--- src/rtl/pipeline_stall_controller_pkg.sv ---
// Shared definitions for the pipeline stall controller: FSM encodings and core opcodes.
package pipeline_stall_controller_pkg;

  typedef enum logic [1:0] {
    ST_RUN    = 2'd0,
    ST_DRAIN  = 2'd1,
    ST_HALTED = 2'd2
  } state_e;

  localparam logic [3:0] OP_ADD = 4'b0000;
  localparam logic [3:0] OP_SUB = 4'b0001;
  localparam logic [3:0] OP_LW  = 4'b1000;
  localparam logic [3:0] OP_SW  = 4'b1001;
  localparam logic [3:0] OP_B   = 4'b1100;
  localparam logic [3:0] OP_HLT = 4'b1111;

endpackage

--- src/rtl/pipeline_stall_controller_if.sv ---
// Hazard requests in, pipeline-register enables/flushes and statistics out.
interface pipeline_stall_controller_if #(
  parameter int CNT_W = 16
);

  logic             l2u_stall;
  logic             control_stall;
  logic             if_id_flush_req;
  logic             hlt_id;
  logic             mem_wb_hlt;
  logic             pc_wen;
  logic             if_id_wen;
  logic             if_id_flush;
  logic             id_ex_flush;
  logic             ex_mem_wen;
  logic             mem_wb_wen;
  logic             halted;
  logic             stall_timeout;
  logic [CNT_W-1:0] stall_cnt;
  logic [CNT_W-1:0] flush_cnt;
  logic [1:0]       state;

  modport master (
    output l2u_stall, control_stall, if_id_flush_req, hlt_id, mem_wb_hlt,
    input  pc_wen, if_id_wen, if_id_flush, id_ex_flush, ex_mem_wen, mem_wb_wen,
    input  halted, stall_timeout, stall_cnt, flush_cnt, state
  );

  modport slave (
    input  l2u_stall, control_stall, if_id_flush_req, hlt_id, mem_wb_hlt,
    output pc_wen, if_id_wen, if_id_flush, id_ex_flush, ex_mem_wen, mem_wb_wen,
    output halted, stall_timeout, stall_cnt, flush_cnt, state
  );

endinterface

--- src/rtl/pipeline_stall_controller_sat_counter.sv ---
// Saturating up-counter with synchronous clear; holds at all-ones instead of wrapping.
module sat_counter #(
  parameter int W = 16
) (
  input  logic         clk,
  input  logic         rst,
  input  logic         inc,
  input  logic         clr,
  output logic [W-1:0] cnt
);

  always_ff @(posedge clk or posedge rst) begin
    if (rst) begin
      cnt <= '0;
    end else if (clr) begin
      cnt <= '0;
    end else if (inc && (cnt != {W{1'b1}})) begin
      cnt <= cnt + W'(1);
    end
  end

endmodule

--- src/rtl/pipeline_stall_controller.sv ---
// Turns ID-stage hazard requests into pipeline register enables/flushes, sequences
// the HLT drain, and keeps saturating stall/flush statistics plus a stall watchdog.
module pipeline_stall_controller
  import pipeline_stall_controller_pkg::*;
#(
  parameter int CNT_W     = 16,
  parameter int MAX_STALL = 8
) (
  input  logic                        clk,
  input  logic                        rst,
  pipeline_stall_controller_if.slave  bus
);

  state_e           state_q;
  state_e           state_d;
  logic             stall_req;
  logic             stall_run;
  logic             flush_run;
  logic             timeout_q;
  logic [CNT_W-1:0] stall_cnt;
  logic [CNT_W-1:0] flush_cnt;
  logic [CNT_W-1:0] consec_cnt;

  assign stall_req = bus.l2u_stall | bus.control_stall;
  assign stall_run = (state_q == ST_RUN) & stall_req;
  // A branch flush is only honoured once the stall that guards it has cleared.
  assign flush_run = (state_q == ST_RUN) & ~stall_req & bus.if_id_flush_req;

  always_ff @(posedge clk or posedge rst) begin
    if (rst) begin
      state_q <= ST_RUN;
    end else begin
      state_q <= state_d;
    end
  end

  always_comb begin
    state_d         = state_q;
    bus.pc_wen      = 1'b1;
    bus.if_id_wen   = 1'b1;
    bus.if_id_flush = 1'b0;
    bus.id_ex_flush = 1'b0;
    bus.ex_mem_wen  = 1'b1;
    bus.mem_wb_wen  = 1'b1;
    bus.halted      = 1'b0;
    case (state_q)
      ST_RUN: begin
        if (stall_req) begin
          bus.pc_wen      = 1'b0;
          bus.if_id_wen   = 1'b0;
          bus.id_ex_flush = 1'b1;
        end else if (bus.if_id_flush_req) begin
          bus.if_id_flush = 1'b1;
        end else if (bus.hlt_id) begin
          // HLT moves on into ID/EX; fetch stops and IF is squashed behind it.
          bus.pc_wen      = 1'b0;
          bus.if_id_flush = 1'b1;
          state_d         = ST_DRAIN;
        end
      end
      ST_DRAIN: begin
        bus.pc_wen      = 1'b0;
        bus.if_id_flush = 1'b1;
        bus.id_ex_flush = 1'b1;
        if (bus.mem_wb_hlt) begin
          state_d = ST_HALTED;
        end
      end
      ST_HALTED: begin
        bus.pc_wen     = 1'b0;
        bus.if_id_wen  = 1'b0;
        bus.ex_mem_wen = 1'b0;
        bus.mem_wb_wen = 1'b0;
        bus.halted     = 1'b1;
      end
      default: begin
        state_d = ST_RUN;
      end
    endcase
  end

  sat_counter #(.W(CNT_W)) u_stall_cnt (
    .clk (clk),
    .rst (rst),
    .inc (stall_run),
    .clr (1'b0),
    .cnt (stall_cnt)
  );

  sat_counter #(.W(CNT_W)) u_flush_cnt (
    .clk (clk),
    .rst (rst),
    .inc (flush_run),
    .clr (1'b0),
    .cnt (flush_cnt)
  );

  sat_counter #(.W(CNT_W)) u_consec_cnt (
    .clk (clk),
    .rst (rst),
    .inc (stall_run),
    .clr (~stall_run),
    .cnt (consec_cnt)
  );

  // Set on the edge where the consecutive count steps up to MAX_STALL.
  always_ff @(posedge clk or posedge rst) begin
    if (rst) begin
      timeout_q <= 1'b0;
    end else if (stall_run && (consec_cnt >= CNT_W'(MAX_STALL - 1))) begin
      timeout_q <= 1'b1;
    end
  end

  assign bus.stall_timeout = timeout_q;
  assign bus.stall_cnt     = stall_cnt;
  assign bus.flush_cnt     = flush_cnt;
  assign bus.state         = state_q;

endmodule

--- src/flat_wrapper.sv ---
// flat-port wrapper written by rule: the top's interface ports become plain ports
module pipeline_stall_controller_flat import pipeline_stall_controller_pkg::*;
#(
  parameter int CNT_W     = 16,
  parameter int MAX_STALL = 8
)
  (clk, rst, bus_l2u_stall, bus_control_stall, bus_if_id_flush_req, bus_hlt_id, bus_mem_wb_hlt, bus_pc_wen, bus_if_id_wen, bus_if_id_flush, bus_id_ex_flush, bus_ex_mem_wen, bus_mem_wb_wen, bus_halted, bus_stall_timeout, bus_stall_cnt, bus_flush_cnt, bus_state);
  pipeline_stall_controller_if #(.CNT_W(CNT_W)) bus_i ();
  input  logic clk;
  input  logic rst;
  input wire logic [$bits(bus_i.l2u_stall)-1:0] bus_l2u_stall;
  input wire logic [$bits(bus_i.control_stall)-1:0] bus_control_stall;
  input wire logic [$bits(bus_i.if_id_flush_req)-1:0] bus_if_id_flush_req;
  input wire logic [$bits(bus_i.hlt_id)-1:0] bus_hlt_id;
  input wire logic [$bits(bus_i.mem_wb_hlt)-1:0] bus_mem_wb_hlt;
  output wire logic [$bits(bus_i.pc_wen)-1:0] bus_pc_wen;
  output wire logic [$bits(bus_i.if_id_wen)-1:0] bus_if_id_wen;
  output wire logic [$bits(bus_i.if_id_flush)-1:0] bus_if_id_flush;
  output wire logic [$bits(bus_i.id_ex_flush)-1:0] bus_id_ex_flush;
  output wire logic [$bits(bus_i.ex_mem_wen)-1:0] bus_ex_mem_wen;
  output wire logic [$bits(bus_i.mem_wb_wen)-1:0] bus_mem_wb_wen;
  output wire logic [$bits(bus_i.halted)-1:0] bus_halted;
  output wire logic [$bits(bus_i.stall_timeout)-1:0] bus_stall_timeout;
  output wire logic [$bits(bus_i.stall_cnt)-1:0] bus_stall_cnt;
  output wire logic [$bits(bus_i.flush_cnt)-1:0] bus_flush_cnt;
  output wire logic [$bits(bus_i.state)-1:0] bus_state;
  assign bus_i.l2u_stall = bus_l2u_stall;
  assign bus_i.control_stall = bus_control_stall;
  assign bus_i.if_id_flush_req = bus_if_id_flush_req;
  assign bus_i.hlt_id = bus_hlt_id;
  assign bus_i.mem_wb_hlt = bus_mem_wb_hlt;
  assign bus_pc_wen = bus_i.pc_wen;
  assign bus_if_id_wen = bus_i.if_id_wen;
  assign bus_if_id_flush = bus_i.if_id_flush;
  assign bus_id_ex_flush = bus_i.id_ex_flush;
  assign bus_ex_mem_wen = bus_i.ex_mem_wen;
  assign bus_mem_wb_wen = bus_i.mem_wb_wen;
  assign bus_halted = bus_i.halted;
  assign bus_stall_timeout = bus_i.stall_timeout;
  assign bus_stall_cnt = bus_i.stall_cnt;
  assign bus_flush_cnt = bus_i.flush_cnt;
  assign bus_state = bus_i.state;
  pipeline_stall_controller #(.CNT_W(CNT_W), .MAX_STALL(MAX_STALL)) u_core (.clk(clk), .rst(rst), .bus(bus_i));
endmodule
--- config.mk ---
export PLATFORM = ihp-sg13g2
export DESIGN_NAME = pipeline_stall_controller_flat
export DESIGN_NICKNAME = d
export VERILOG_FILES = /design/src/rtl/pipeline_stall_controller_pkg.sv /design/src/rtl/pipeline_stall_controller_if.sv /design/src/rtl/pipeline_stall_controller_sat_counter.sv /design/src/rtl/pipeline_stall_controller.sv /design/src/flat_wrapper.sv
export SDC_FILE = /design/constraint.sdc
export NUM_CORES = 1
export LEC_CHECK = 0
export ABC_AREA = 1
export BUFFER_PORTS_ARGS = -buffer_cell sg13g2_buf_2
export CORE_MARGIN = 22
export CORE_UTILIZATION = 50
export CTS_BUF_LIST = sg13g2_buf_4
export DETAILED_ROUTE_END_ITERATION = 10
export PLACE_DENSITY = 0.74
export SLEW_MARGIN = 15
export SYNTH_ARGS = -nofsm -noshare
export SYNTH_HDL_FRONTEND = slang
export SYNTH_SLANG_ARGS = --single-unit
--- constraint.sdc ---
create_clock -name clk -period 3.25 [get_ports clk]
set_input_delay 0.65 -clock clk [delete_from_list [all_inputs] [get_ports clk]]
set_output_delay 0.65 -clock clk [all_outputs]
set_load 0.02 [all_outputs]
--- ihp-sg13g2_excerpts/config.mk ---
# Some lines of ihp-sg13g2/config.mk
# A value set with ?= is a default, which the design's own settings replace.
export DONT_USE_CELLS += \
sg13g2_lgcp_1 \
sg13g2_sighold \
sg13g2_slgcp_1 \
sg13g2_dfrbp_2
export CORE_MARGIN ?= 17.5
export PLACE_DENSITY ?= 0.65
export MIN_ROUTING_LAYER    ?= Metal2
export MAX_ROUTING_LAYER    ?= Metal5
--- ihp-sg13g2_excerpts/tech.lef ---
# Some lines of ihp-sg13g2/lef/sg13g2_tech.lef
LAYER Metal1
  TYPE ROUTING ;
  DIRECTION HORIZONTAL ;
  PITCH 0.42 ;
  WIDTH 0.16 ;
END Metal1
LAYER Metal2
  TYPE ROUTING ;
  DIRECTION VERTICAL ;
  PITCH 0.48 ;
  WIDTH 0.20 ;
END Metal2
LAYER Metal3
  TYPE ROUTING ;
  DIRECTION HORIZONTAL ;
  PITCH 0.42 ;
  WIDTH 0.20 ;
END Metal3
LAYER Metal4
  TYPE ROUTING ;
  DIRECTION VERTICAL ;
  PITCH 0.48 ;
  WIDTH 0.20 ;
END Metal4
LAYER Metal5
  TYPE ROUTING ;
  DIRECTION HORIZONTAL ;
  PITCH 0.42 ;
  WIDTH 0.20 ;
END Metal5
# Some lines of ihp-sg13g2/lef/sg13g2_stdcell.lef
SITE CoreSite
  CLASS CORE ;
  SIZE 0.48 BY 3.78 ;
END CoreSite
--- ihp-sg13g2_excerpts/setRC.tcl ---
# Some lines of ihp-sg13g2/setRC.tcl
# Resistance in kohm and capacitance in pF, per um of wire. Final timing uses extracted values instead.
set_layer_rc -layer Metal2 -resistance 2.53519E-03 -capacitance 1.69121E-04
set_layer_rc -layer Metal3 -resistance 1.54329E-03 -capacitance 1.82832E-04
set_layer_rc -layer Metal4 -resistance 6.31424E-04 -capacitance 1.66454E-04
set_layer_rc -layer Metal5 -resistance 6.84051E-04 -capacitance 8.57431E-05
set_wire_rc -signal -resistance 2.07259E-03 -capacitance 1.73072E-04
set_wire_rc -clock -resistance 2.48603E-03 -capacitance 1.44812E-04
--- ihp-sg13g2_excerpts/cells.lib ---
/* Excerpt of the cell library that the flow read, with its values unchanged. It holds, for a
   selection of cell families, the type with the most instances after synthesis (run 1). Some cells
   of the worst setup path after layout (run 1) are included. Some of that path's arcs have their
   delay table, with only the index points near the path's slews and loads. The other tables are
   samples, cut to their first index points. Everything else is left out. */
/* ihp-sg13g2/lib/sg13g2_stdcell_typ_1p20V_25C.lib */
library (sg13g2_stdcell_typ_1p20V_25C) {
  delay_model : table_lookup;
  capacitive_load_unit (1,pf);
  leakage_power_unit : "1pW";
  time_unit : "1ns";
  voltage_unit : "1V";
  nom_temperature : 25;
  nom_voltage : 1.2;
  operating_conditions (sg13g2_stdcell_typ_1p20V_25C) {
    process : 1;
    temperature : 25;
    voltage : 1.2;
  }
  lu_table_template (TIMING_DELAY_7x7ds1) {
    variable_1 : input_net_transition;
    variable_2 : total_output_net_capacitance;
  }
  power_lut_template (passive_POWER_7x1ds1) {
    variable_1 : input_transition_time;
  }
  cell (sg13g2_buf_1) {
    area : 7.2576;
    pin (X) {
      direction : "output";
      function : "A";
      timing () {
        related_pin : "A";
        timing_sense : positive_unate;
        timing_type : combinational;
        cell_rise (TIMING_DELAY_7x7ds1) {
          index_1 ("0.0966, 0.174, 0.3294");
          index_2 ("0.039, 0.0648");
          values ( \
            "0.192875, 0.26469", \
            "0.214343, 0.286279", \
            "0.246186, 0.317797" \
          );
        }
      }
    }
    pin (A) {
      direction : "input";
      capacitance : 0.00226339;
    }
  }
  cell (sg13g2_dfrbpq_1) {
    area : 48.9888;
    cell_leakage_power : 510.516;
    pin (Q) {
      direction : "output";
      function : "IQ";
      timing () {
        related_pin : "CLK";
        timing_sense : non_unate;
        timing_type : rising_edge;
        cell_rise (TIMING_DELAY_7x7ds1) {
          index_1 ("0.0186, 0.0966, 0.174");
          index_2 ("0.001, 0.0234, 0.039, 0.0648");
          values ( \
            "0.156312, 0.221556, 0.264872, 0.336742", \
            "0.193883, 0.259702, 0.303134, 0.374646", \
            "0.219552, 0.28525, 0.328671, 0.400172" \
          );
        }
      }
    }
    pin (CLK) {
      direction : "input";
      capacitance : 0.00276968;
      internal_power () {
        rise_power (passive_POWER_7x1ds1) {
          index_1 ("0.0186, 0.0966");
          values ( \
            "0.0110468, 0.0106605" \
          );
        }
      }
    }
    pin (D) {
      direction : "input";
      capacitance : 0.00141962;
    }
    pin (RESET_B) {
      direction : "input";
      capacitance : 0.00508666;
    }
    ff (IQ,IQN) {
      clear : "RESET_B'";
      clocked_on : "CLK";
      next_state : "D";
    }
  }
  cell (sg13g2_inv_1) {
    area : 5.4432;
    cell_leakage_power : 63.0032;
    pin (Y) {
      direction : "output";
      function : "!(A)";
    }
    pin (A) {
      direction : "input";
      capacitance : 0.00286745;
    }
  }
  cell (sg13g2_nand2_1) {
    area : 7.2576;
    cell_leakage_power : 81.2456;
    pin (Y) {
      direction : "output";
      function : "!(A*B)";
    }
    pin (A) {
      direction : "input";
      capacitance : 0.00288593;
    }
    pin (B) {
      direction : "input";
      capacitance : 0.00297812;
    }
  }
  cell (sg13g2_nand2_2) {
    area : 10.8864;
    pin (Y) {
      direction : "output";
      function : "!(A*B)";
      timing () {
        related_pin : "A";
        timing_sense : negative_unate;
        timing_type : combinational;
        cell_rise (TIMING_DELAY_7x7ds1) {
          index_1 ("0.0186, 0.0966, 0.174, 0.3294");
          index_2 ("0.001, 0.0468");
          values ( \
            "0.0204448, 0.0866931", \
            "0.0389719, 0.129352", \
            "0.0479238, 0.162963", \
            "0.0586559, 0.215349" \
          );
        }
      }
    }
    pin (A) {
      direction : "input";
      capacitance : 0.00559162;
    }
    pin (B) {
      direction : "input";
      capacitance : 0.00571313;
    }
  }
  cell (sg13g2_nand3_1) {
    area : 9.072;
    pin (Y) {
      direction : "output";
      function : "!(A*B*C)";
      timing () {
        related_pin : "A";
        timing_sense : negative_unate;
        timing_type : combinational;
        cell_fall (TIMING_DELAY_7x7ds1) {
          index_1 ("0.0186, 0.0966, 0.174");
          index_2 ("0.001, 0.0234, 0.039");
          values ( \
            "0.0439296, 0.180243, 0.273306", \
            "0.0694206, 0.217081, 0.310674", \
            "0.0856332, 0.252329, 0.347774" \
          );
        }
      }
    }
    pin (A) {
      direction : "input";
      capacitance : 0.00287977;
    }
    pin (B) {
      direction : "input";
      capacitance : 0.00300949;
    }
    pin (C) {
      direction : "input";
      capacitance : 0.00297917;
    }
  }
  cell (sg13g2_nand4_1) {
    area : 10.8864;
    pin (Y) {
      direction : "output";
      function : "!(A*B*C*D)";
      timing () {
        related_pin : "A";
        timing_sense : negative_unate;
        timing_type : combinational;
        cell_fall (TIMING_DELAY_7x7ds1) {
          index_1 ("0.0966, 0.174, 0.3294");
          index_2 ("0.001, 0.0234");
          values ( \
            "0.0832838, 0.269501", \
            "0.101703, 0.302745", \
            "0.128065, 0.362824" \
          );
        }
      }
    }
    pin (A) {
      direction : "input";
      capacitance : 0.00287103;
    }
    pin (B) {
      direction : "input";
      capacitance : 0.00301034;
    }
    pin (C) {
      direction : "input";
      capacitance : 0.00302907;
    }
    pin (D) {
      direction : "input";
      capacitance : 0.00299934;
    }
  }
  cell (sg13g2_nor2_1) {
    area : 7.2576;
    cell_leakage_power : 82.9235;
    pin (Y) {
      direction : "output";
      function : "!(A+B)";
    }
    pin (A) {
      direction : "input";
      capacitance : 0.00304068;
    }
    pin (B) {
      direction : "input";
      capacitance : 0.00291906;
    }
  }
  cell (sg13g2_nor3_2) {
    area : 16.3296;
    pin (Y) {
      direction : "output";
      function : "!(A+B+C)";
      timing () {
        related_pin : "C";
        timing_sense : negative_unate;
        timing_type : combinational;
        cell_rise (TIMING_DELAY_7x7ds1) {
          index_1 ("0.0186, 0.0966, 0.174, 0.3294");
          index_2 ("0.001, 0.0468");
          values ( \
            "0.0462979, 0.253526", \
            "0.0695274, 0.282839", \
            "0.0837911, 0.313448", \
            "0.103388, 0.372808" \
          );
        }
      }
    }
    pin (A) {
      direction : "input";
      capacitance : 0.00575969;
    }
    pin (B) {
      direction : "input";
      capacitance : 0.0057518;
    }
    pin (C) {
      direction : "input";
      capacitance : 0.00557185;
    }
  }
}
# The excerpt's cells in the synthesized netlist (run 1)
[synth_cells_by_type] lib_cell="dfrbpq_1" n=51 total_area_um2=2498.4
[synth_cells_by_type] lib_cell="nor2_1" n=46 total_area_um2=333.8
[synth_cells_by_type] lib_cell="inv_1" n=40 total_area_um2=217.7
[synth_cells_by_type] lib_cell="nand2_1" n=39 total_area_um2=283.0
[synth_cells_by_type] lib_cell="nand3_1" n=28 total_area_um2=254.0
[synth_cells_by_type] lib_cell="nand2_2" n=22 total_area_um2=239.5
[synth_cells_by_type] lib_cell="buf_1" n=5 total_area_um2=36.3
[synth_cells_by_type] lib_cell="nand4_1" n=4 total_area_um2=43.5
[synth_cells_by_type] lib_cell="nor3_2" n=3 total_area_um2=49.0
[synth_cells_by_type] lib_cell="types not in the excerpt (16)" n=77 total_area_um2=849.1
[synth_cells_by_type] lib_cell="total" n=315 total_area_um2=4804.5

# Slew, load and delay along the final worst setup path (run 1)
# Loads are pin plus wire capacitance. Wire resistance can move a delay away from a plain table lookup.
[layout_launch] kind="reg-to-reg" launch_clock_arrival_ns=0.2292
[layout_path_arcs] lib_cell="dfrbpq_1" pins="CLK to Q" edge_in_out="rise to rise" input_wire_delay_ns=0.0000 in_slew_ns=0.0489 fanout=5 load_cap_pF=0.0286 arc_delay_ns=0.2507 t_out_ns=0.4799
[layout_path_arcs] lib_cell="nand2_2" pins="A to Y" edge_in_out="rise to fall" input_wire_delay_ns=0.0004 in_slew_ns=0.1219 fanout=3 load_cap_pF=0.0167 arc_delay_ns=0.0966 t_out_ns=0.5769
[layout_path_arcs] lib_cell="nor3_2" pins="C to Y" edge_in_out="fall to rise" input_wire_delay_ns=0.0002 in_slew_ns=0.0749 fanout=4 load_cap_pF=0.0194 arc_delay_ns=0.1479 t_out_ns=0.7250
[layout_path_arcs] lib_cell="nand4_1" pins="A to Y" edge_in_out="rise to fall" input_wire_delay_ns=0.0002 in_slew_ns=0.1556 fanout=3 load_cap_pF=0.0165 arc_delay_ns=0.2340 t_out_ns=0.9592
[layout_path_arcs] lib_cell="nor3_2" pins="C to Y" edge_in_out="fall to rise" input_wire_delay_ns=0.0001 in_slew_ns=0.2201 fanout=3 load_cap_pF=0.0170 arc_delay_ns=0.1738 t_out_ns=1.1330
[layout_path_arcs] lib_cell="nand3_1" pins="A to Y" edge_in_out="rise to fall" input_wire_delay_ns=0.0002 in_slew_ns=0.1600 fanout=4 load_cap_pF=0.0200 arc_delay_ns=0.2211 t_out_ns=1.3543
[layout_path_arcs] lib_cell="nor3_2" pins="C to Y" edge_in_out="fall to rise" input_wire_delay_ns=0.0003 in_slew_ns=0.2004 fanout=2 load_cap_pF=0.0085 arc_delay_ns=0.1256 t_out_ns=1.4802
[layout_path_arcs] lib_cell="nand3_1" pins="A to Y" edge_in_out="rise to fall" input_wire_delay_ns=0.0001 in_slew_ns=0.1117 fanout=7 load_cap_pF=0.0322 arc_delay_ns=0.2768 t_out_ns=1.7572
[layout_path_arcs] lib_cell="nand2_2" pins="A to Y" edge_in_out="fall to rise" input_wire_delay_ns=0.0005 in_slew_ns=0.2817 fanout=7 load_cap_pF=0.0396 arc_delay_ns=0.1760 t_out_ns=1.9336
[layout_path_arcs] lib_cell="buf_1" pins="A to X" edge_in_out="rise to rise" input_wire_delay_ns=0.0002 in_slew_ns=0.1513 fanout=7 load_cap_pF=0.0499 arc_delay_ns=0.2379 t_out_ns=2.1717
[layout_path_arcs] lib_cell="nand2_2" pins="A to Y" edge_in_out="rise to fall" input_wire_delay_ns=0.0006 in_slew_ns=0.2078 fanout=1 load_cap_pF=0.0071 arc_delay_ns=0.0844 t_out_ns=2.2567
[layout_path_arcs] lib_cell="nand2_2" pins="A to Y" edge_in_out="fall to rise" input_wire_delay_ns=0.0000 in_slew_ns=0.0621 fanout=1 load_cap_pF=0.0048 arc_delay_ns=0.0374 t_out_ns=2.2941
[layout_path_end] arrival_ns=2.2942 required_time_ns=3.3647 setup_slack_ns=1.0706

==> flow_summary.json, run 1 <==
{
  "run_status": "complete, no violations",
  "final_common_cell": "dfrbpq_1",
  "start_kind": "flip-flop",
  "clock_latency_ns": 0.23,
  "min_path_cells": 2,
  "clkSlewWorstSetupHoldPaths_ns": 0.05,
  "leakage_nw": 267,
  "antenna_found_initial": 0,
  "crit_slowest_cell": "nand3_1",
  "ys_types": 25,
  "crit_chain": "nand2_2 > nor3_2 > nand4_1 > nor3_2 > nand3_1 > nor3_2 > nand3_1 > nand2_2 > buf_1 > nand2_2 > nand2_2",
  "end_kind": "flip-flop",
  "syn_inst": 315,
  "ys_seq_area_share_pct": 52.0,
  "worstPathRequired_ns": 3.36,
  "synth-xor-area-share_pct": 5.74,
  "detail_route.wl_per_cell_um": 20.5,
  "synth_mux_area_share_pct": 0,
  "hold_viol_final": 0,
  "yosysWarnings": 1,
  "die_area_um2": 20200,
  "htree_levels": 3,
  "drive_gt1_share_pct": 21.4,
  "drt_pre_antenna_iters": 4,
  "gp_congestion": 0.523,
  "dpl-instance-area_um2": 5260,
  "finalInstanceArea_um2": 5420,
  "worst_hold_path.endpoint": "u_core.u_consec_cnt.cnt[1]",
  "grt_first_pass_wirelength_um": 12700,
  "drc_errors": 0,
  "cp_num_buf_inv": 1,
  "r2r_end": "u_core.u_stall_cnt.cnt[0]",
  "synth_top_area_share_pct": 52.0,
  "setup-tns-final_ns": 0,
  "synth_compound_area_share_pct": 5.36,
  "dpl.hpwl_um": 6260,
  "period_minus_slack_ns": 2.18,
  "clock_sinks": 51,
  "finalNonFillerCells": 383,
  "drv_fanout": 0,
  "track_usage_pct": 5.57,
  "synthSimpleGateAreaFrac_pct": 30.6,
  "gr-total-overflow": 0,
  "dp_cells": 369,
  "cts_resized": 0,
  "min_period_over_period_pct": 67.1,
  "holdCritPathClass": "flip-flop to flip-flop",
  "final_cell_mix": "51 x dfrbpq_1, 48 x buf_2, 46 x nor2_1",
  "path_common_cell": "nand2_2",
  "maxCapViolCount": 0,
  "critPathKind": "flip-flop to flip-flop",
  "r2r_setup_slack_ns": 1.07,
  "cpLargestDelayFamily": "simple AND/OR/NAND/NOR gates",
  "power.total_mw": 1.48,
  "vias_per_cell": 5.56,
  "io-pin-count": 49,
  "grt_pass1_vias": 2224,
  "fp.coreArea_um2": 9250,
  "synth_area_leader_cell": "dfrbpq_1",
  "taps": 0,
  "drv_slew": 0,
  "dieWidth_um": 142,
  "die_h_um": 142,
  "crit_fanout": 7,
  "synth_comb_area_leader": "simple AND/OR/NAND/NOR gates",
  "min-delay-start": "u_core.u_consec_cnt.cnt[1]",
  "cts_root_buf": "buf_4",
  "netlist_top_cells_area": "dfrbpq_1 52%, nor2_1 6.9%, nand2_1 5.9%",
  "syn_area_um2": 4800,
  "nets": 387,
  "ctsHoldBuffers": 0,
  "worst_slew_pin_slew_ns": 0.306,
  "cts-buffers-inserted": 9,
  "rr_startpoint": "u_core.u_stall_cnt.cnt[0]",
  "max_freq_mhz": 459,
  "skew_ns": 0.00620,
  "cts_setup_buffers": 0,
  "avgSynthCellArea_um2": 15.3,
  "relSlewSlack_pct": 87.8,
  "nFillCells": 495,
  "vias": 2131,
  "cts_tree": "built",
  "drtIter0Drc": 82,
  "synth_nets": 322,
  "wl_um": 7860,
  "cp.arrival_ns": 2.29,
  "setup_viol": 0,
  "synth_seq_cells": 51,
  "p_per_area_nw_per_um2": 274,
  "grt_max_degree": 9,
  "rsz0062_at_grt": "no",
  "r2r_cells": 11,
  "start_util_pct": 51.9,
  "max_stage_delay_ns": 0.28,
  "clockBufferDepth": 2,
  "ir_worst_vdd_mv": 3.99,
  "syn_to_final_growth_pct": 12.7,
  "io_buffers": 48,
  "num_rows": 25,
  "diodes": 0,
  "ant_nets": 0
}
-- where the power goes --
| part | total, mW | switching, mW | internal (mW) |
|---|---|---|---|
| Combinational | 0.244 | 0.142 | 0.102 |
| Sequential | 0.995 | 0.0501 | 0.945 |
| Clock | 0.243 | 0.136 | 0.107 |
-- area by class of cell --
cell class / instances / area (um^2) / share of cell area [%]
Sequential cell: 51 / 2500 / 46.1
Multi-Input combinational cell: 216 / 2000 / 37.0
Clock inverter: 5 / 27.2 / 0.503
Timing Repair Buffer: 62 / 537 / 9.92
Clock buffer: 9 / 131 / 2.41
Inverter: 40 / 218 / 4.02
-- flip-flops by register name, summed over array words and instances, names as in the netlist --
name                      count
u_core.u_stall_cnt.cnt       16
u_core.bus.state              2
u_core.u_flush_cnt.cnt       16
u_core.u_consec_cnt.cnt      16
u_core.bus.stall_timeout      1
-- synthesized netlist by cell type, drive strengths merged --
master / n
o21ai: 10
and3: 1
nor3: 17
dfrbpq: 51
nor4: 4
a221oi: 1
a21o: 2
nand2b: 2
xnor2: 14
nor2b: 5
buf: 8
xor2: 5
nor2: 46
and2: 1
a21oi: 14
inv: 40
nand2: 61
nand3: 28
nand4: 4
nand3b: 1
-- layer usage --
layer	wire [um]	global-route usage [%]	share of wire, %	up-vias
Metal1	-	-	-	1176
Metal2	4270	13.9	54	936
Metal4	104	0	1.3	0
Metal5	0	0	0	-
Metal3	3480	8.96	44	19
-- worst max path at each step --
stage	endpoint	cells past startpoint	start	slack [ns]
final	u_core.u_stall_cnt.cnt[0]	11	u_core.u_stall_cnt.cnt[0]	1.07
after global routing	u_core.u_stall_cnt.cnt[6]	11	u_core.u_stall_cnt.cnt[0]	0.86
after CTS	u_core.u_stall_cnt.cnt[0]	11	u_core.u_stall_cnt.cnt[0]	1.07
after detailed placement	u_core.u_stall_cnt.cnt[0]	11	u_core.u_stall_cnt.cnt[0]	1.10
after global placement	u_core.u_stall_cnt.cnt[3]	11	u_core.u_stall_cnt.cnt[1]	1.15
after floorplan	bus_id_ex_flush	3	bus_l2u_stall	1.47
-- logic make-up after synthesis --
| group | Yosys count |
|---|---|
| simple gates | 170 |
| flops | 51 |
| buf+inv | 48 |
| xor+xnor | 19 |
| compound gates | 27 |
-- stage by stage --
stage	setup WS, ns	hold WS, ns	util [%]
global placement	1.15	0.271	56.8
CTS	1.07	0.287	58.5
detailed placement	1.10	0.275	56.8
global route	0.858	0.302	58.5
finish	1.07	0.284	58.5
floorplan	1.47	0.262	-
-- worst min-delay path: stages, from the launching register on --
cell,delay (ns)
dfrbpq_1,0.18
a21oi_1,0.04
nor2_1,0.03
No activity file was read; power rests on OpenSTA's default activity.
==> run 2, diff against run 1 <==
ABC_AREA = 0   (was 1)
clock period = 2.14 ns   (was 3.25 ns; I/O delays follow)
==> run 2 against run 1 <==
Sequential share of layout area hardly changed. Die area is 0.29% lower. Final cell count is 9.4% lower. Critical path depth is 6 lower. Wire length is 6.6% higher. Power is 14% higher. Clock power is 53% higher. Critical endpoint is now bus_pc_wen. Largest power group unchanged.
==> flow_summary.json, run 2 <==
{
  "gp_congestion": 0.545,
  "htree_levels": 3,
  "ant_nets": 0,
  "p_per_area_nw_per_um2": 312,
  "drv_slew": 0,
  "gr-total-overflow": 0,
  "cp.arrival_ns": 1.11,
  "detail_route.wl_per_cell_um": 24.1,
  "diodes": 0,
  "grt_pass1_vias": 2165,
  "ys_types": 28,
  "cts-buffers-inserted": 9,
  "nets": 351,
  "end_kind": "primary output",
  "power.total_mw": 1.69,
  "min_period_over_period_pct": 72.0,
  "leakage_nw": 256,
  "yosys.cell_count.top_type": "dfrbpq_1",
  "clockBufferDepth": 2,
  "die_h_um": 142,
  "num_rows": 25,
  "seq_area_um2": 2500,
  "final_common_cell": "dfrbpq_1",
  "ir_worst_vdd_mv": 6.27,
  "final_cell_mix": "51 x dfrbpq_1, 48 x buf_2, 29 x a21oi_1",
  "clock_latency_ns": 0.23,
  "io-pin-count": 49,
  "yosysWarnings": 1,
  "r2r_cells": 5,
  "worst_slew_pin_slew_ns": 0.384,
  "multi_input_area_um2": 2150,
  "period_minus_slack_ns": 1.54,
  "crit_fanout": 7,
  "drv_fanout": 0,
  "worstSetupStartpoint": "u_core.bus.state[0]",
  "worstPathRequired_ns": 1.71,
  "track_usage_pct": 5.91,
  "ctsHoldBuffers": 0,
  "cts_tree": "built",
  "rsz0062_at_grt": "no",
  "avgSynthCellArea_um2": 17.1,
  "skew_ns": 0.00524,
  "grt_first_pass_wirelength_um": 13400,
  "maxCapViolCount": 0,
  "min_path_cells": 2,
  "holdCritPathClass": "flip-flop to flip-flop",
  "synth_seq_cells": 51,
  "cts_setup_buffers": 0,
  "wl_um": 8380,
  "syn_area_um2": 4780,
  "critPathKind": "flip-flop to primary output",
  "drtIter0Drc": 170,
  "cts_resized": 0,
  "clkSlewWorstSetupHoldPaths_ns": 0.05,
  "reg_top3": "u_core.u_consec_cnt.cnt (16), u_core.u_flush_cnt.cnt (16), u_core.u_stall_cnt.cnt (16)",
  "syn_to_final_growth_pct": 13.1,
  "relSlewSlack_pct": 84.7,
  "io_buffers": 48,
  "drt_pre_antenna_iters": 4,
  "nFillCells": 512,
  "vias": 2188,
  "cts_root_buf": "buf_4",
  "drive_gt1_share_pct": 17.9,
  "fp.coreArea_um2": 9210,
  "vias_per_cell": 6.31,
  "grt_max_degree": 9,
  "ys_seq_area_share_pct": 52.2,
  "setup-tns-final_ns": 0,
  "synth_common_cells": "51 x dfrbpq_1, 29 x a21oi_1, 25 x nand2_1, 19 x nand3_1",
  "synth_flop_cell": "dfrbpq_1",
  "antenna_found_initial": 0,
  "start_util_pct": 52.0,
  "syn_inst": 279,
  "min-delay-start": "u_core.bus.stall_timeout",
  "dpl.hpwl_um": 6470,
  "synth_nets": 286,
  "run_status": "complete, no violations",
  "clock_sinks": 51,
  "netlist_top_cells_area": "dfrbpq_1 52%, a21oi_1 5.5%, mux2_1 4.2%",
  "rr_startpoint": "u_core.bus.state[0]",
  "setup_viol": 0,
  "synth_area_leader_cell": "dfrbpq_1",
  "max_freq_mhz": 649,
  "dieWidth_um": 142,
  "start_kind": "flip-flop",
  "die_area_um2": 20100,
  "taps": 0,
  "synth_top_area_share_pct": 52.2,
  "drc_errors": 0,
  "hold_viol_final": 0
}
==> run 2: changes by cell type after synthesis, moves of 7 or more <==
cell     before  now
inv_1        40   11
and2_1        1   11
nand4_1       4   13
a21oi_1      14   29
nand2_2      22    0
mux2_1        0   11
and4_1        0   10
nand2_1      39   25
nand3_1      28   19
and3_1        1    8
nor2_1       46   14
xnor2_1      14    7
==> run 2: cell families (layout without fill, tap and decap cells) <==
group | count (synthesis) | in the layout | synth area share, %
buffers and inverters | 19 | 87 | 2.84
xor gates and xnor gates | 8 | 8 | 2.43
AOI/OAI and AO/OA | 44 | 44 | 8.49
and+or+nand+nor | 146 | 146 | 29.8
muxes | 11 | 11 | 4.17
DFF | 51 | 51 | 52.2
==> run 2: area by class of cell <==
| class | count | area share (%) |
|---|---|---|
| timing repair buffer | 62 | 10.1 |
| clock inverter | 5 | 0.503 |
| inverter | 11 | 1.11 |
| sequential | 51 | 46.2 |
| multi-input combinational | 209 | 39.7 |
| clock buffer | 9 | 2.41 |
==> run 2: metal layers <==
metal / wire, um / global-route usage (%) / up-vias
Metal5: 0 / 0 / -
Metal4: 95 / 0 / 0
Metal3: 3720 / 9.20 / 27
Metal2: 4560 / 15.2 / 983
Metal1: - / - / 1178
==> run 2: critical path: stages (launching register included) <==
cell	delay, ns
dfrbpq_1	0.20
buf_1	0.13
or3_1	0.24
nor3_1	0.12
a21o_1	0.09
buf_2	0.10
==> run 2: power breakdown <==
part | total [mW] | internal, mW | switching [mW]
clock | 0.373 | 0.162 | 0.210
sequential | 1.28 | 1.28 | 0.00430
combinational | 0.0335 | 0.0112 | 0.0222
total | 1.69 | 1.45 | 0.237
==> run 2: stage by stage <==
step / worst slack (ns) / hold WS, ns / utilization (%) / std cells / cell area (um^2)
finish: 0.598 / 0.286 / 58.8 / 347 / 5410
global route: 0.512 / 0.311 / 58.8 / 347 / 5410
CTS: 0.588 / 0.291 / 58.8 / 347 / 5410
detailed placement: 0.559 / 0.275 / 57.0 / 333 / 5250
global placement: 0.588 / 0.269 / 57.0 / 333 / 5250
floorplan: 0.612 / 0.292 / - / 279 / 4780
==> run 2: worst paths after layout <==
check                                                  end  slack, ns
worst min register to register    u_core.bus.stall_timeout       0.29
max in group asynchronous         u_core.bus.stall_timeout       1.15
min in group asynchronous        u_core.u_stall_cnt.cnt[5]       0.51
worst min-delay path              u_core.bus.stall_timeout       0.29
worst max register to register  u_core.u_flush_cnt.cnt[14]       0.70
worst max-delay path                            bus_pc_wen       0.60
==> run 3, diff against run 2 <==
clock period = 1.6 ns   (was 2.14 ns; I/O delays follow)
==> run 3 against run 2 <==
Flip-flop and latch count did not move. Via count is essentially flat. Critical path type unchanged. Utilization is 0.28 points higher. Die area unchanged. Combinational power rose by 38%. First-iteration DRC count is 25% lower. Final cell count up 1.2%. Register-to-register slack worse by 0.39 ns.
==> flow_summary.json, run 3 (synthesis results as in run 2) <==
{
  "drtIter0Drc": 128,
  "clockBufferDepth": 2,
  "crit_fanout": 6,
  "metal4_wirelength_um": 134,
  "htree_levels": 3,
  "drt_pre_antenna_iters": 4,
  "final_common_cell": "dfrbpq_1",
  "drc_errors": 0,
  "nFillCells": 502,
  "period_minus_slack_ns": 1.35,
  "worstPathRequired_ns": 1.28,
  "power_frac_comb_pct": 2.0,
  "end_kind": "primary output",
  "multi_input_area_um2": 2150,
  "drv_slew": 0,
  "cts_root_buf": "buf_4",
  "gr-total-overflow": 0,
  "crit_slowest_cell": "or3_1",
  "share_seq_of_total_power_pct": 76.1,
  "clock_latency_ns": 0.23,
  "cts-buffers-inserted": 9,
  "final_cell_mix": "51 x dfrbpq_1, 50 x buf_2, 29 x a21oi_1",
  "taps": 0,
  "critPathKind": "flip-flop to primary output",
  "holdCritPathClass": "primary input to flip-flop",
  "start_util_pct": 52.0,
  "num_rows": 25,
  "cts_tree": "built",
  "clkSlewWorstSetupHoldPaths_ns": 0.05,
  "detail_route.wl_per_cell_um": 23.9,
  "grt_util_metal2_pct": 14.9,
  "setup_viol": 0,
  "reg_top3": "u_core.u_consec_cnt.cnt (16), u_core.u_flush_cnt.cnt (16), u_core.u_stall_cnt.cnt (16)",
  "max_stage_delay_ns": 0.23,
  "gp_congestion": 0.555,
  "swShare_pct": 13.8,
  "worstSetupStartpoint": "u_core.bus.state[0]",
  "metal4_usage_pct": 0,
  "grt_pass1_vias": 2206,
  "vias_per_cell": 6.23,
  "antenna_found_initial": 0,
  "worst_slew_pin_slew_ns": 0.414,
  "grtUsagemetal3_pct": 9.33,
  "dpl.hpwl_um": 6540,
  "setup-tns-final_ns": 0,
  "cts_resized": 0,
  "grt_first_pass_wirelength_um": 13300,
  "die_h_um": 142,
  "hold_viol_final": 0,
  "io_buffers": 48,
  "ant_nets": 0,
  "rr_startpoint": "u_core.u_consec_cnt.cnt[2]",
  "p_clk_share_pct": 21.8,
  "drive_gt1_share_pct": 17.9,
  "cts_setup_buffers": 0,
  "p_per_area_nw_per_um2": 414,
  "min-delay-start": "bus_mem_wb_hlt",
  "wl_metal2_um": 4520,
  "dieWidth_um": 142,
  "clock_sinks": 51,
  "leakage_nw": 257,
  "ctsHoldBuffers": 0,
  "vias": 2186,
  "finalInstanceArea_um2": 5440,
  "wl_um": 8400,
  "syn_to_final_growth_pct": 13.6,
  "min_period_over_period_pct": 84.5,
  "dpl-instance-area_um2": 5280,
  "ir_worst_vdd_mv": 3.24,
  "crit_chain": "or3_1 > nor3_1 > a21o_1 > buf_2",
  "maxCapViolCount": 0,
  "die_area_um2": 20100,
  "cp.arrival_ns": 1.03,
  "diodes": 0,
  "drv_fanout": 0,
  "run_status": "complete, no violations",
  "grt_max_degree": 9,
  "power.switching_uw": 311,
  "relSlewSlack_pct": 83.5,
  "fin_util_pct": 59.0,
  "fp.coreArea_um2": 9210,
  "rsz0062_at_grt": "no",
  "seq_area_um2": 2500,
  "top_usage_layer": "Metal2",
  "nets": 355,
  "wl_metal3_um": 3740,
  "intPower_mw": 1.94,
  "io-pin-count": 49,
  "max_freq_mhz": 740,
  "start_kind": "flip-flop",
  "track_usage_pct": 5.90,
  "skew_ns": 0.00403
}
[run 3: cell types whose count changed in the layout (fill, tap and decap cells not counted)]
| cell | delta |
|---|---|
| buf_4 | -1 |
| buf_2 | +2 |
| buf_1 | +3 |
[run 3: worst max-delay path, delay by kind of cell, from the launching register on]
family                 cells  cell delay (ns)
AOI/OAI and AO/OA          1             0.11
buffers and inverters      1             0.10
DFF                        1             0.21
and+or+nand+nor            2             0.38
[run 3: metrics by stage]
step           hold slack [ns]  total power, mW  setup slack (ns)  std cells
6_report                 0.265             2.25             0.248        351
5_1_grt                  0.245             2.31             0.127        351
4_1_cts                  0.251             2.27             0.236        351
3_5_place_dp             0.278             1.78             0.213        337
3_3_place_gp             0.272             1.78             0.225        337
2_1_floorplan            0.292             1.76             0.180        279
[run 3: power groups by stage]
stage	registers, mW	clock network, mW	logic, mW
4_1_cts	1.71	0.509	0.0471
2_1_floorplan	1.74	0	0.0213
5_1_grt	1.71	0.549	0.0511
3_5_place_dp	1.74	0	0.0470
6_report	1.71	0.492	0.0461
3_3_place_gp	1.74	0	0.0459
[run 3: layout make-up]
class                      instances  share of cell area [%]
timing repair buffer              66                    10.5
clock inverter                     5                   0.501
sequential                        51                    46.0
multi-input combinational        209                    39.6
clock buffer                       9                    2.40
inverter                          11                    1.10
[run 3: worst paths after layout]
| check | to | slack (ns) | cells after the start |
|---|---|---|---|
| min in group asynchronous | u_core.u_stall_cnt.cnt[6] | 0.41 | 2 |
| setup reg to reg | u_core.u_consec_cnt.cnt[13] | 0.31 | 6 |
| setup / recovery | bus_pc_wen | 0.25 | 4 |
| hold reg to reg | u_core.bus.stall_timeout | 0.29 | 2 |
| hold / removal | u_core.bus.state[1] | 0.27 | 3 |
| max in group asynchronous | u_core.u_consec_cnt.cnt[14] | 0.77 | 4 |
[run 3: per-layer routing]
| layer | vias up | part of all wire (%) |
|---|---|---|
| Metal1 | 1185 | - |
| Metal2 | 976 | 54 |
| Metal3 | 25 | 45 |
| Metal4 | 0 | 1.6 |
| Metal5 | - | 0 |
